==> config.mk <==
export PLATFORM = ihp-sg13g2
export DESIGN_NAME = regfile_read_port
export DESIGN_NICKNAME = d
export VERILOG_FILES = /design/src/rtl/regfile_read_port_pkg.sv /design/src/rtl/regfile_read_port_decoder_5to32.sv /design/src/rtl/regfile_read_port.sv
export SDC_FILE = /design/constraint.sdc
export NUM_CORES = 1
export LEC_CHECK = 0
export ABC_AREA = 1
export BUFFER_PORTS_ARGS = -buffer_cell sg13g2_buf_2
export CAP_MARGIN = 20
export CORE_ASPECT_RATIO = 1.4
export CORE_UTILIZATION = 52
export CTS_CLUSTER_DIAMETER = 200
export DETAILED_ROUTE_END_ITERATION = 12
export PLACE_DENSITY = 0.88
export SYNTH_ARGS = -nofsm -noshare
export SYNTH_HDL_FRONTEND = slang
export SYNTH_SLANG_ARGS = --single-unit
==> constraint.sdc <==
create_clock -name clock -period 3 [get_ports clock]
set_clock_uncertainty 0.1 [all_clocks]
set_input_delay 0.15 -clock clock [delete_from_list [all_inputs] [get_ports clock]]
set_output_delay 0.15 -clock clock [all_outputs]
set_load 0.01 [all_outputs]
==> src/rtl/regfile_read_port_pkg.sv <==
// Shared CPU constants for the register-file read stage.
// Also holds the operand-latch state type and the write-back bypass hit test.
package regfile_read_port_pkg;

   localparam int unsigned CPU_DATA_WIDTH = 32;
   localparam int unsigned CPU_NUM_REGS   = 32;
   localparam int unsigned CPU_ADDR_WIDTH = 5;

   typedef enum logic {
      ST_EMPTY = 1'b0,
      ST_FULL  = 1'b1
   } latch_state_e;

   // Register 0 is hard-wired to zero, so a write-back to it never forwards.
   function automatic logic bypass_hit(
      input logic [CPU_ADDR_WIDTH-1:0] rd_addr,
      input logic                      wb_we,
      input logic [CPU_ADDR_WIDTH-1:0] wb_addr
   );
      return wb_we && (wb_addr != '0) && (wb_addr == rd_addr);
   endfunction

endpackage

==> src/rtl/regfile_read_port_decoder_5to32.sv <==
// One-hot read-enable decoder with a gating enable; all zeros when disabled.
module decoder_5to32
   import regfile_read_port_pkg::*;
#(
   parameter int unsigned OUT_WIDTH = CPU_NUM_REGS
) (
   input  logic                      en,
   input  logic [CPU_ADDR_WIDTH-1:0] addr,
   output logic [OUT_WIDTH-1:0]      dec
);

   always_comb begin
      dec = '0;
      if (en) begin
         dec[addr] = 1'b1;
      end
   end

endmodule

==> src/rtl/regfile_read_port.sv <==
// Register-file read port: drives the array read enables, applies the zero
// register and write-back bypass, and holds the operands in a handshake latch.
module regfile_read_port
   import regfile_read_port_pkg::*;
#(
   parameter int unsigned DATA_WIDTH = CPU_DATA_WIDTH,
   parameter int unsigned NUM_REGS   = CPU_NUM_REGS
) (
   input  logic                      clock,
   input  logic                      clear,
   input  logic                      in_valid,
   output logic                      in_ready,
   input  logic [CPU_ADDR_WIDTH-1:0] addrA,
   input  logic [CPU_ADDR_WIDTH-1:0] addrB,
   output logic [NUM_REGS-1:0]       readAen,
   output logic [NUM_REGS-1:0]       readBen,
   input  logic [DATA_WIDTH-1:0]     busA,
   input  logic [DATA_WIDTH-1:0]     busB,
   input  logic                      wb_we,
   input  logic [CPU_ADDR_WIDTH-1:0] wb_addr,
   input  logic [DATA_WIDTH-1:0]     wb_data,
   input  logic                      flush,
   output logic                      out_valid,
   output logic [DATA_WIDTH-1:0]     out_opA,
   output logic [DATA_WIDTH-1:0]     out_opB,
   input  logic                      out_ready
);

   latch_state_e          state_q, state_d;
   logic [DATA_WIDTH-1:0] op_a_q, op_a_d;
   logic [DATA_WIDTH-1:0] op_b_q, op_b_d;

   logic                  fire_c;
   logic                  en_a_c, en_b_c;
   logic [DATA_WIDTH-1:0] sel_a_c, sel_b_c;

   assign out_valid = (state_q == ST_FULL);
   assign out_opA   = op_a_q;
   assign out_opB   = op_b_q;

   assign in_ready  = ~out_valid | out_ready;
   assign fire_c    = in_valid & in_ready;

   // Only a live, non-zero request may turn on a tristate driver.
   assign en_a_c = fire_c & (addrA != '0) & ~clear;
   assign en_b_c = fire_c & (addrB != '0) & ~clear;

   decoder_5to32 #(
      .OUT_WIDTH (NUM_REGS)
   ) u_dec_a (
      .en   (en_a_c),
      .addr (addrA),
      .dec  (readAen)
   );

   decoder_5to32 #(
      .OUT_WIDTH (NUM_REGS)
   ) u_dec_b (
      .en   (en_b_c),
      .addr (addrB),
      .dec  (readBen)
   );

   // Operand select: zero register, then write-back forward, then array bus.
   always_comb begin
      sel_a_c = busA;
      sel_b_c = busB;
      if (addrA == '0) begin
         sel_a_c = '0;
      end else if (bypass_hit(addrA, wb_we, wb_addr)) begin
         sel_a_c = wb_data;
      end
      if (addrB == '0) begin
         sel_b_c = '0;
      end else if (bypass_hit(addrB, wb_we, wb_addr)) begin
         sel_b_c = wb_data;
      end
   end

   // Latch next state: capture on fire, drain on consume, flush wins.
   always_comb begin
      state_d = state_q;
      op_a_d  = op_a_q;
      op_b_d  = op_b_q;

      if (fire_c) begin
         op_a_d = sel_a_c;
         op_b_d = sel_b_c;
      end

      case (state_q)
         ST_EMPTY: begin
            if (fire_c) begin
               state_d = ST_FULL;
            end
         end
         ST_FULL: begin
            if (fire_c) begin
               state_d = ST_FULL;
            end else if (out_ready) begin
               state_d = ST_EMPTY;
            end
         end
         default: state_d = ST_EMPTY;
      endcase

      if (flush) begin
         state_d = ST_EMPTY;
      end
   end

   always_ff @(posedge clock or posedge clear) begin
      if (clear) begin
         state_q <= ST_EMPTY;
         op_a_q  <= '0;
         op_b_q  <= '0;
      end else begin
         state_q <= state_d;
         op_a_q  <= op_a_d;
         op_b_q  <= op_b_d;
      end
   end

endmodule

Word-level counts from Yosys, hierarchy flattened
Index checks and enable logic that the tools add are counted.

Eq/ne operators: 2. $lt $le $gt $ge: 4. Bitwise logic cells: 8. Multiplexer cells: 15. Reduce and logical (&&, ||, !) cells: 10.

Operators with widths (number): $mux 32 (6); $reduce_bool 5->1 (3); $lt 5x6->1 const B (2); $demux 1 s5 (2); $eq 5x5->1 (2); $ge 5x1->1 const B (2); $logic_not 5->1 (2); $mux 1 (6); $and 1x1->1 (5); $logic_and 1x1->1 (5); $not 1->1 (2); $pmux 1 s2 (1); $or 1x1->1 (1).

Output and inout bits: 130. Input bits: 117. Register bits after elaboration: 65.

Logic depth before layout (Yosys ltp)
Gate-level depths: netlist of the first run.

Word-level depth: 6. Mapped depth: 10.

Cells and area by module
Synthesis of the first run repeated with hierarchy kept, for this count alone.

Cells, all modules: 658. Area total of the unflattened synthesis: 8164.8 um^2.

By module, submodules not included: regfile_read_port (instances 1, area an instance 7272.1 um^2, cells an instance 550); decoder_5to32 (instances 2, area an instance 446.3 um^2, cells an instance 54).

Worst setup path before layout of the first run
Ideal clock, no wire load.

Path type: register -> output. Start: reg state_q (netlist: out_valid). End: out readBen[10]. Arrival: 0.839 ns. Stages on the path, launching flop included: 8. Path slack: 1.911 ns. Data required time: 2.750 ns. Path through: dfrbpq_1 nand2b_2 nand2_2 nor2_2 nand3_1 inv_1 nand3_1 nor3_1.

Word-level cells in the longest chain between the ends: 6.

Ends and longest elaborated chain: start, declared (RTL line regfile_read_port.sv:29) `latch_state_e state_q, state_d;`; start signal, assigned (RTL line regfile_read_port.sv:118) `state_q <= state_d;`; $not 1->1; $or 1x1->1 (RTL line regfile_read_port.sv:41) `assign in_ready = ~out_valid | out_ready;`; net in_ready (RTL line regfile_read_port.sv:12) `output logic in_ready,`; $and 1x1->1 (RTL line regfile_read_port.sv:42) `assign fire_c = in_valid & in_ready;`; $and 1x1->1 (2 in a row) (RTL line regfile_read_port.sv:46) `assign en_b_c = fire_c & (addrB != '0) & ~clear;`; $mux 32 (RTL line regfile_read_port_decoder_5to32.sv:14) `if (en) begin`; end, declared (RTL line regfile_read_port.sv:16) `output logic [NUM_REGS-1:0] readBen,`.

The timed path passes the listed nets, and every way through them passes these cells.

Worst setup path in the final report of the first run
Start: reg state_q (netlist: out_valid). End: reg op_b_q[6] (netlist: out_opB[6]).

Word-level cells in the longest chain between the ends: 3.

Ends and longest elaborated chain: $not 1->1; $or 1x1->1 (RTL line regfile_read_port.sv:41); $and 1x1->1 (RTL line regfile_read_port.sv:42); end signal, assigned (RTL line regfile_read_port.sv:120) `op_b_q <= op_b_d;`; end, declared (RTL line regfile_read_port.sv:31) `logic [DATA_WIDTH-1:0] op_b_q, op_b_d;`.

No other way between the ends. A chain may end at the register's enable or synchronous reset.

==> results.cfg, run 1 <==
[power_and_ir_drop]
power.net_switching_mw = 0.575
total_power_mw = 2.86
sequentialPowerShare = 0.465
sw_frac_of_total = 0.201
peakVddDrop_uv = 3460
cellInternalPower_mw = 2.28
powerDensity_mw_per_mm2 = 253
clock_power_share = 0.397
p_leak_nw = 305
combinationalPowerShare = 0.138

[detailed_routing]
drt-total-wl_microns = 24100
drtIter0Drc = 362
dr_wl_metal4_microns = 1550
wl_per_cell_microns = 24.7
vias_per_cell = 5.43
detailroute.via_count = 5296
ant_nets = 0
drt-metal2-wl_microns = 13400
firstDrtPassIters = 4
drc = 0
metal3_length_microns = 9070

[clock_network]
cts-buffers-inserted = 17
cts.repair_timing.setup_buffer_count = 0
worstSkewPairLatency_ns = 0.29
htree_levels = 4
register_clock_pin_slew_on_the_reported_worst_setup_and_hold_paths_ns = 0.03
cts_sinks = 65
cts_tree = done
cts-root-to-sink-buffers = 2
cts_root_buf = buf_8

[synth]
yosys_warnings = 1
dominant_combinational_cell_family_by_area_after_synthesis = simple AND/OR/NAND/NOR gates
dominantRegCellSynth = dfrbpq_1
synth_largest_type_area_fraction = 0.403
synth_cell_count_leaders = nand2_1, nand3_1, inv_1
netlist_instances = 665
synthesis.area_per_instance_sq_um = 11.9
yosys.area_share.xor_xnor = 0.0184
synth_top_cell_by_area = dfrbpq_1
synth_compound_gate_area_share = 0.00230
synth_simple_gate_area_frac = 0.436
synth.mux.area_fraction = 0
syn-cell-area_sq_mm = 0.00790
ys_types = 21
netlist_top_cells_area = dfrbpq_1, nand2_1, nand3_1
most_repeated_cell_in_the_gate_level_netlist_after_synthesis = nand2_1
ys_seq_elements = 65
seq_area_frac_synth = 0.403

[place]
dpl_cell_area_sq_mm = 0.0100
port_buf_inserts = 244
inst_count_dp = 915
finalWeightedCongestion = 0.641
dp.final_hpwl_microns = 19100

[finish]
count_of_non_filler_cells_in_the_finished_layout = 975
fill_cells = 712
layout.cell_area.non_filler_sq_mm = 0.0113
area_delta_synth_final_pct = 43.1
postLayoutCoreUtil = 0.759
drive_above_1_share = 0.279
antennaDiodeCount = 0
final_net_count = 1079

[grt]
gr-total-overflow = 0
grt_first_pass_wirelength_microns = 36200
grt_usage = 0.129
antenna_found_initial = 0
grt_max_degree = 17
via_count_of_the_first_global_routing_pass = 5099

[sta]
slew_viol_final = 0
post-route-period-util = 0.561
final_worst_path_period_need_ns = 1.68
worst_tran_pin_value_ns = 0.397
slew-limit-headroom = 0.842
maximum_achievable_frequency_mhz = 594
setup_viol = 0
final.setup.tns_ns = 0
hold_viol_final = 0
drv_fanout = 1
rsz0062_at_grt = no

[floorplan]
die-height_microns = 181
start_util = 0.530
floorplan.die.width_microns = 139
core_region_area_sq_mm = 0.0149
tapCellCount = 0
io_pins = 247
num_rows = 38
die_area_sq_mm = 0.0252

[worst_setup_path]
arrival_ns = 1.75
criticalPathCategory = flip-flop to flip-flop
cp_max_fo = 8
critPathBufInv = 3
timing.critical_path.from_type = flip-flop
worst_path_largest_cell_delay_ns = 0.27
critPathRequiredTime_ns = 3.07
timing.critical_path.mode_cell = buf_1
slowest_cp_cell = nor2b_1
cp_cell_sequence = nand2b_2 -> nand2_2 -> buf_1 -> nor2b_1 -> buf_1 -> buf_1 -> nand3_1 -> nand2_1
critPathTopFamily = simple AND/OR/NAND/NOR gates
worstSetupEndpointType = flip-flop

[run_status]
status = finished, violations left
failing_checks = fanout limit

[flow_run]
max-cap-violations = 0

[min_path]
hold_path_class = input port to flip-flop
==> layout make-up <==
class	count	area [sq um]	area share
Multi-Input combinational cell	441	3610	0.319
Sequential cell	65	3180	0.282
Timing Repair Buffer	325	3060	0.270
Clock buffer	17	749	0.0663
Inverter	110	608	0.0538
Clock inverter	15	81.6	0.00722
Tie cell	2	14.5	0.00128
==> tightest hold or removal path: stages <==
cell,delay (ns)
buf_2,0.06
inv_1,0.03
nand2_1,0.05
nand3_1,0.04
nand2_1,0.04
==> sequential cells by signal, summed over array words and instances, names as in the netlist <==
register and cells:
out_opA 32, out_opB 32, out_valid 1
==> per-stage QoR <==
stage               setup WS [ns]  hold WS, ns
global placement             1.23        0.167
CTS                          1.34     0.000721
global route                 1.17      0.00132
floorplan                    1.40        0.103
detailed placement           1.20        0.165
finish                       1.32       0.0141
==> path summary, 6_finish.rpt <==
| check | cells past startpoint | end | start | slack [ns] |
|---|---|---|---|---|
| max | 8 | out_opB[6] | out_valid | 1.32 |
| min | 5 | out_opA[11] | busA[11] | 0.01 |
| min in group asynchronous | 2 | out_opA[26] | clear | 0.15 |
| min reg2reg | 2 | out_opA[2] | out_opA[2] | 0.19 |
| max in group asynchronous | 4 | out_opB[4] | clear | 2.10 |
| max reg2reg | 8 | out_opB[6] | out_valid | 1.32 |
==> routing by layer <==
layer   track usage  vias up  part of all wire
Metal2        0.364     2391              0.56
Metal1            -     2686                 -
Metal5            0        -           0.00029
Metal4       0.0119        4             0.064
Metal3        0.165      215              0.38
==> power by group through the flow <==
| stage | Combinational (mW) | Sequential (mW) | Clock, mW |
|---|---|---|---|
| floorplan | 0.162 | 1.35 | 0 |
| CTS | 0.389 | 1.33 | 1.14 |
| finish | 0.394 | 1.33 | 1.13 |
| detailed placement | 0.364 | 1.33 | 0 |
| global route | 0.431 | 1.33 | 1.18 |
| global placement | 0.357 | 1.33 | 0 |
==> cells in the final DEF (no fill, tap or decap), drive strengths merged <==
master       instances
nor3                 6
dlygate4sd3         28
nor4                 1
a21oi                2
buf                314
nand2              199
dfrbpq              65
nor2                65
nand3              149
nand2b               6
nor2b                3
inv                125
xnor2                6
xor2                 4
tielo                2
==> cells by family (layout without fill, tap and decap cells) <==
logic type / count (synthesis) / after routing
other: 1 / 2
XOR/XNOR: 10 / 10
buffers and inverters: 158 / 467
AND/OR/NAND/NOR: 429 / 429
flip-flops: 65 / 65
AO/OA/AOI/OAI: 2 / 2
==> timing repair <==
action | CTS | global route
hold buffers | 27 | 1
endpoints found under the hold margin | 26 | 1
gates resized for setup | 0 | 0
Power figures use the tool's default switching activity.
==> run 2, diff against run 1 <==
CORE_UTILIZATION = 48   (was 52)
PLACE_DENSITY = 0.82   (was 0.88)
clock period = 1.7 ns   (was 3 ns; I/O delays follow)
==> results.cfg, run 2 (synthesis gave the netlist of run 1 again) <==
[power_and_ir_drop]
clock_power_share = 0.388
power.net_switching_mw = 1.06
peakVddDrop_uv = 6530
total_power_mw = 5.19
p_leak_nw = 329
cellInternalPower_mw = 4.13
combinationalPowerShare = 0.161
sequentialPowerShare = 0.451
sw_frac_of_total = 0.204
powerDensity_mw_per_mm2 = 412

[grt]
grt_usage = 0.138
groute.layer.metal3.usage = 0.177
grtUsagemetal4 = 0.0325
via_count_of_the_first_global_routing_pass = 5746
top_usage_layer = Metal2
grt_first_pass_wirelength_microns = 40700
grt_max_degree = 17
groute.layer.metal2.usage = 0.367
gr-total-overflow = 0
antenna_found_initial = 0

[detailed_routing]
vias_per_cell = 5.61
drt-total-wl_microns = 27400
wl_per_cell_microns = 25.9
ant_nets = 0
drc = 0
firstDrtPassIters = 4
drtIter0Drc = 561
detailroute.via_count = 5940

[worst_setup_path]
timing.critical_path.from_type = flip-flop
critPathRequiredTime_ns = 1.77
criticalPathCategory = flip-flop to flip-flop
cp_max_fo = 8
arrival_ns = 1.67
regToRegSetupSlack_ns = 0.10
worstSetupEndpointType = flip-flop

[place]
inst_count_dp = 926
port_buf_inserts = 244
worst_setup_slack_post_dpl_ns = 0.247
dpl_cell_area_sq_mm = 0.0101
dp.final_hpwl_microns = 18700
finalWeightedCongestion = 0.601

[finish]
antennaDiodeCount = 0
most-common-layout-cells = buf_2, nand2_1, nand3_1
count_of_non_filler_cells_in_the_finished_layout = 1059
fill_cells = 654
multi_input_area_sq_mm = 0.00362
drive_above_1_share = 0.266
layout.cells.most_common = buf_2
seqCellArea_sq_mm = 0.00318
layout.cell_area.non_filler_sq_mm = 0.0126
area_delta_synth_final_pct = 59.5
final_net_count = 1163

[sta]
post-route-period-util = 0.939
slew-limit-headroom = 0.904
final.setup.tns_ns = 0
slew_viol_final = 0
setup_viol = 0
hold_viol_final = 0
timing.final.ws_setup_ns = 0.104
maximum_achievable_frequency_mhz = 627
worst_tran_pin_value_ns = 0.241
rsz0062_at_grt = no
final_worst_path_period_need_ns = 1.60
drv_fanout = 1

[floorplan]
core_region_area_sq_mm = 0.0159
die-height_microns = 187
tapCellCount = 0
start_util = 0.496
floorplan.die.width_microns = 143
num_rows = 39
die_area_sq_mm = 0.0268
io_pins = 247

[clock_network]
cts-buffers-inserted = 17
cts_root_buf = buf_8
htree_levels = 4
cts_sinks = 65
cts-root-to-sink-buffers = 2
cts_tree = done
register_clock_pin_slew_on_the_reported_worst_setup_and_hold_paths_ns = 0.03
worstSkewPairLatency_ns = 0.28

[run_status]
status = finished, violations left
failing_checks = fanout limit

[flow_run]
max-cap-violations = 0

[min_path]
hold_path_class = input port to flip-flop
-- run 2: cell count changes in the layout (fill, tap and decap cells not counted) --
cell | before | now
buf_1 | 53 | 58
buf_2 | 244 | 249
buf_4 | 0 | 2
buf_8 | 1 | 2
dlygate4sd3_1 | 28 | 99
nor2_1 | 64 | 63
nor2_2 | 1 | 2
nor2b_1 | 3 | 2
nor2b_2 | 0 | 1
-- run 2: layout make-up --
cell class,instances,share of cell area
timing repair buffer,409,0.345
inverter,110,0.0482
tie,2,0.00115
clock buffer,17,0.0595
clock inverter,15,0.00648
sequential,65,0.253
multi-input combinational,441,0.287
-- run 2: final timing paths --
| check | start | to | cells past startpoint |
|---|---|---|---|
| min | wb_data[15] | out_opB[15] | 5 |
| max | out_valid | out_opA[31] | 8 |
| max in group asynchronous | clear | out_opB[30] | 4 |
| min reg2reg | out_opB[5] | out_opB[5] | 2 |
| min in group asynchronous | clear | out_opA[20] | 2 |
| max reg2reg | out_valid | out_opA[31] | 8 |
-- run 2: power groups by stage --
stage / logic (mW) / registers [mW] / clock network (mW)
floorplan: 0.286 / 2.38 / 0
global placement: 0.639 / 2.35 / 0
detailed placement: 0.646 / 2.35 / 0
CTS: 0.803 / 2.34 / 2.03
global route: 0.905 / 2.36 / 2.11
finish: 0.834 / 2.34 / 2.02
-- run 2: per-stage QoR --
stage	hold slack, ns	util
after detailed placement	0.109	0.636
after global placement	0.0974	0.636
after floorplan	0.0377	-
after CTS	0.000443	0.790
final	0.00635	0.792
after global routing	0.00515	0.792
-- run 2: metal layers --
| metal | vias up | wire, microns |
|---|---|---|
| Metal5 | - | 0 |
| Metal4 | 0 | 3010 |
| Metal3 | 329 | 10000 |
| Metal1 | 2850 | - |
| Metal2 | 2761 | 14300 |
-- run 2: worst max-delay path, stage by stage (launching register included) --
cell and delay, ns:
dfrbpq_1 0.19, nand2b_2 0.05, nand2_2 0.10, nor2_2 0.18, buf_1 0.20, buf_2 0.17, nand3_1 0.10, nand2_1 0.04
dlygate4sd3_1 0.36
-- run 2: what timing repair did --
item	in CTS	in global routing
hold endpoints to repair	65	0
setup buffers	0	2
hold buffers	99	0
endpoints found under the setup margin	0	42
resized for setup	0	4
==> run 3, diff against run 2 <==
CORE_UTILIZATION = 49   (was 48)
PLACE_DENSITY = 0.83   (was 0.82)
SYNTH_HIERARCHICAL = 1   (was default)
==> results.cfg, run 3 <==
[synth]
dominant_combinational_cell_family_by_area_after_synthesis = simple AND/OR/NAND/NOR gates
yosys_warnings = 5
synth_largest_type_area_fraction = 0.390
synth_cell_count_leaders = nand3_1, nand2_1, inv_1
most_repeated_cell_in_the_gate_level_netlist_after_synthesis = nand3_1
netlist_instances = 658
seq_area_frac_synth = 0.390
postSynthNetCount = 775
ys_types = 22
ys_seq_elements = 65
netlist_top_cells_area = dfrbpq_1, nand3_1, nand2_1
dominantRegCellSynth = dfrbpq_1
syn-cell-area_sq_mm = 0.00816
synth.mux.area_fraction = 0
synth_compound_gate_area_share = 0.00289
synth_top_cell_by_area = dfrbpq_1
synth_simple_gate_area_frac = 0.448
synthesis.area_per_instance_sq_um = 12.4
yosys.area_share.xor_xnor = 0.0178

[detailed_routing]
wl_per_cell_microns = 27.9
drt-metal2-wl_microns = 15000
detailroute.via_count = 6016
drtIter0Drc = 587
metal3_length_microns = 11400
firstDrtPassIters = 5
drc = 0
dr_wl_metal4_microns = 2880
ant_nets = 0
vias_per_cell = 5.70
drt-total-wl_microns = 29400

[floorplan]
tapCellCount = 0
io_pins = 247
start_util = 0.498
floorplan.die.width_microns = 144
core_region_area_sq_mm = 0.0164
die-height_microns = 188
die_area_sq_mm = 0.0271
num_rows = 40

[power_and_ir_drop]
total_power_mw = 5.23
clock_power_share = 0.387
combinationalPowerShare = 0.164
cellInternalPower_mw = 4.13
powerDensity_mw_per_mm2 = 409
sequentialPowerShare = 0.449
p_leak_nw = 358
power.net_switching_mw = 1.10
peakVddDrop_uv = 14300
sw_frac_of_total = 0.211

[sta]
rsz0062_at_grt = no
slew-limit-headroom = 0.838
maximum_achievable_frequency_mhz = 630
setup_viol = 0
hold_viol_final = 0
final_worst_path_period_need_ns = 1.59
post-route-period-util = 0.934
worst_tran_pin_value_ns = 0.407
slew_viol_final = 0
timing.final.ws_setup_ns = 0.112
final.setup.tns_ns = 0
drv_fanout = 1

[place]
dp.final_hpwl_microns = 19100
worst_setup_slack_post_dpl_ns = 0.177
finalWeightedCongestion = 0.613
port_buf_inserts = 246

[grt]
grt_usage = 0.147
grt_max_degree = 17
antenna_found_initial = 0
grt_first_pass_wirelength_microns = 44000
gr-total-overflow = 0
via_count_of_the_first_global_routing_pass = 5766

[worst_setup_path]
worstSetupEndpointType = output port
arrival_ns = 1.40
critPathRequiredTime_ns = 1.51
timing.critical_path.from_type = flip-flop
criticalPathCategory = flip-flop to output port
cp_max_fo = 8
worst_case_reg_to_reg_path_depth = 7

[finish]
antennaDiodeCount = 0
layout.cells.most_common = buf_2
area_delta_synth_final_pct = 56.7
most-common-layout-cells = buf_2, nand3_1, nand2_1
fill_cells = 641
final_net_count = 1159
drive_above_1_share = 0.344

[clock_network]
register_clock_pin_slew_on_the_reported_worst_setup_and_hold_paths_ns = 0.03
cts-buffers-inserted = 17
cts-root-to-sink-buffers = 2
htree_levels = 4
cts_root_buf = buf_8
cts_tree = done
worstSkewPairLatency_ns = 0.29
cts_sinks = 65

[run_status]
status = finished, violations left
failing_checks = fanout limit

[min_path]
hold_path_depth = 5
hold_path_class = input port to flip-flop

[flow_run]
max-cap-violations = 0
==> run 3: cell count changes in the layout (fill, tap and decap cells not counted), sizes merged <==
cell and change:
or2 +2, nand3 +1, nor3 -3, buf +6, nor2b -1, nor4 +1, nand2b -5, nor2 +6
inv -1, dlygate4sd3 -8, tielo -2
==> run 3: worst paths after layout <==
| path | to | slack (ns) | startpoint |
|---|---|---|---|
| worst max-delay path | readAen[25] | 0.11 | out_valid |
| worst min-delay path | out_opB[8] | 0.008 | wb_data[8] |
| worst max register to register | out_opB[21] | 0.15 | out_valid |
| worst min register to register | out_opA[15] | 0.19 | out_opA[15] |
| max in group asynchronous | out_opA[19] | 0.75 | clear |
| min in group asynchronous | out_opA[2] | 0.10 | clear |
==> run 3: critical path, cell delays in order (launching register included) <==
cell,delay (ns)
dfrbpq_1,0.17
nand2b_1,0.08
nand2_2,0.10
buf_2,0.11
nor3_2,0.16
nand3_1,0.16
buf_4,0.13
nor2_1,0.08
buf_2,0.12
==> run 3: metal layers <==
metal   track usage  vias to the layer above  share of wire
Metal5            0                        -         0.0031
Metal4       0.0215                       11          0.098
Metal3        0.190                      389           0.39
Metal2        0.407                     2768           0.51
Metal1            -                     2848              -
==> run 3: cells by family (layout without fill, tap and decap cells) <==
| family | after synthesis | count (layout) |
|---|---|---|
| simple gates | 430 | 430 |
| buf+inv | 151 | 548 |
| flops | 65 | 65 |
| xor+xnor | 10 | 10 |
| compound gates | 2 | 2 |
==> run 3: through the flow <==
stage	instances	instance area, sq um	hold WS [ns]	utilization
3_3_place_gp	920	10300	0.101	0.629
2_1_floorplan	658	8160	0.0377	-
4_1_cts	1051	12700	0.00175	0.777
6_report	1055	12800	0.00766	0.780
3_5_place_dp	921	10300	0.101	0.629
5_1_grt	1055	12800	0.00691	0.780
==> run 3: cell type report <==
type,instances,area [sq um],share of cell area
multi-input combinational,442,3840,0.301
inverter,109,619,0.0484
timing repair buffer,407,4310,0.337
clock buffer,17,749,0.0586
clock inverter,15,81.6,0.00638
sequential,65,3180,0.249
==> run 3: power by group through the flow <==
stage	clock (mW)	sequential [mW]	combinational (mW)
detailed placement	0	2.35	0.672
global route	2.11	2.36	0.923
floorplan	0	2.38	0.299
CTS	2.02	2.34	0.812
finish	2.02	2.35	0.857
global placement	0	2.35	0.660
==> run 3: what timing repair did <==
item	4_1_cts	5_1_grt
gates resized for setup	0	3
endpoints found under the setup margin	47	49
setup buffers	7	4
pin swaps	7	4
hold buffers	91	0
hold endpoints to repair	65	0
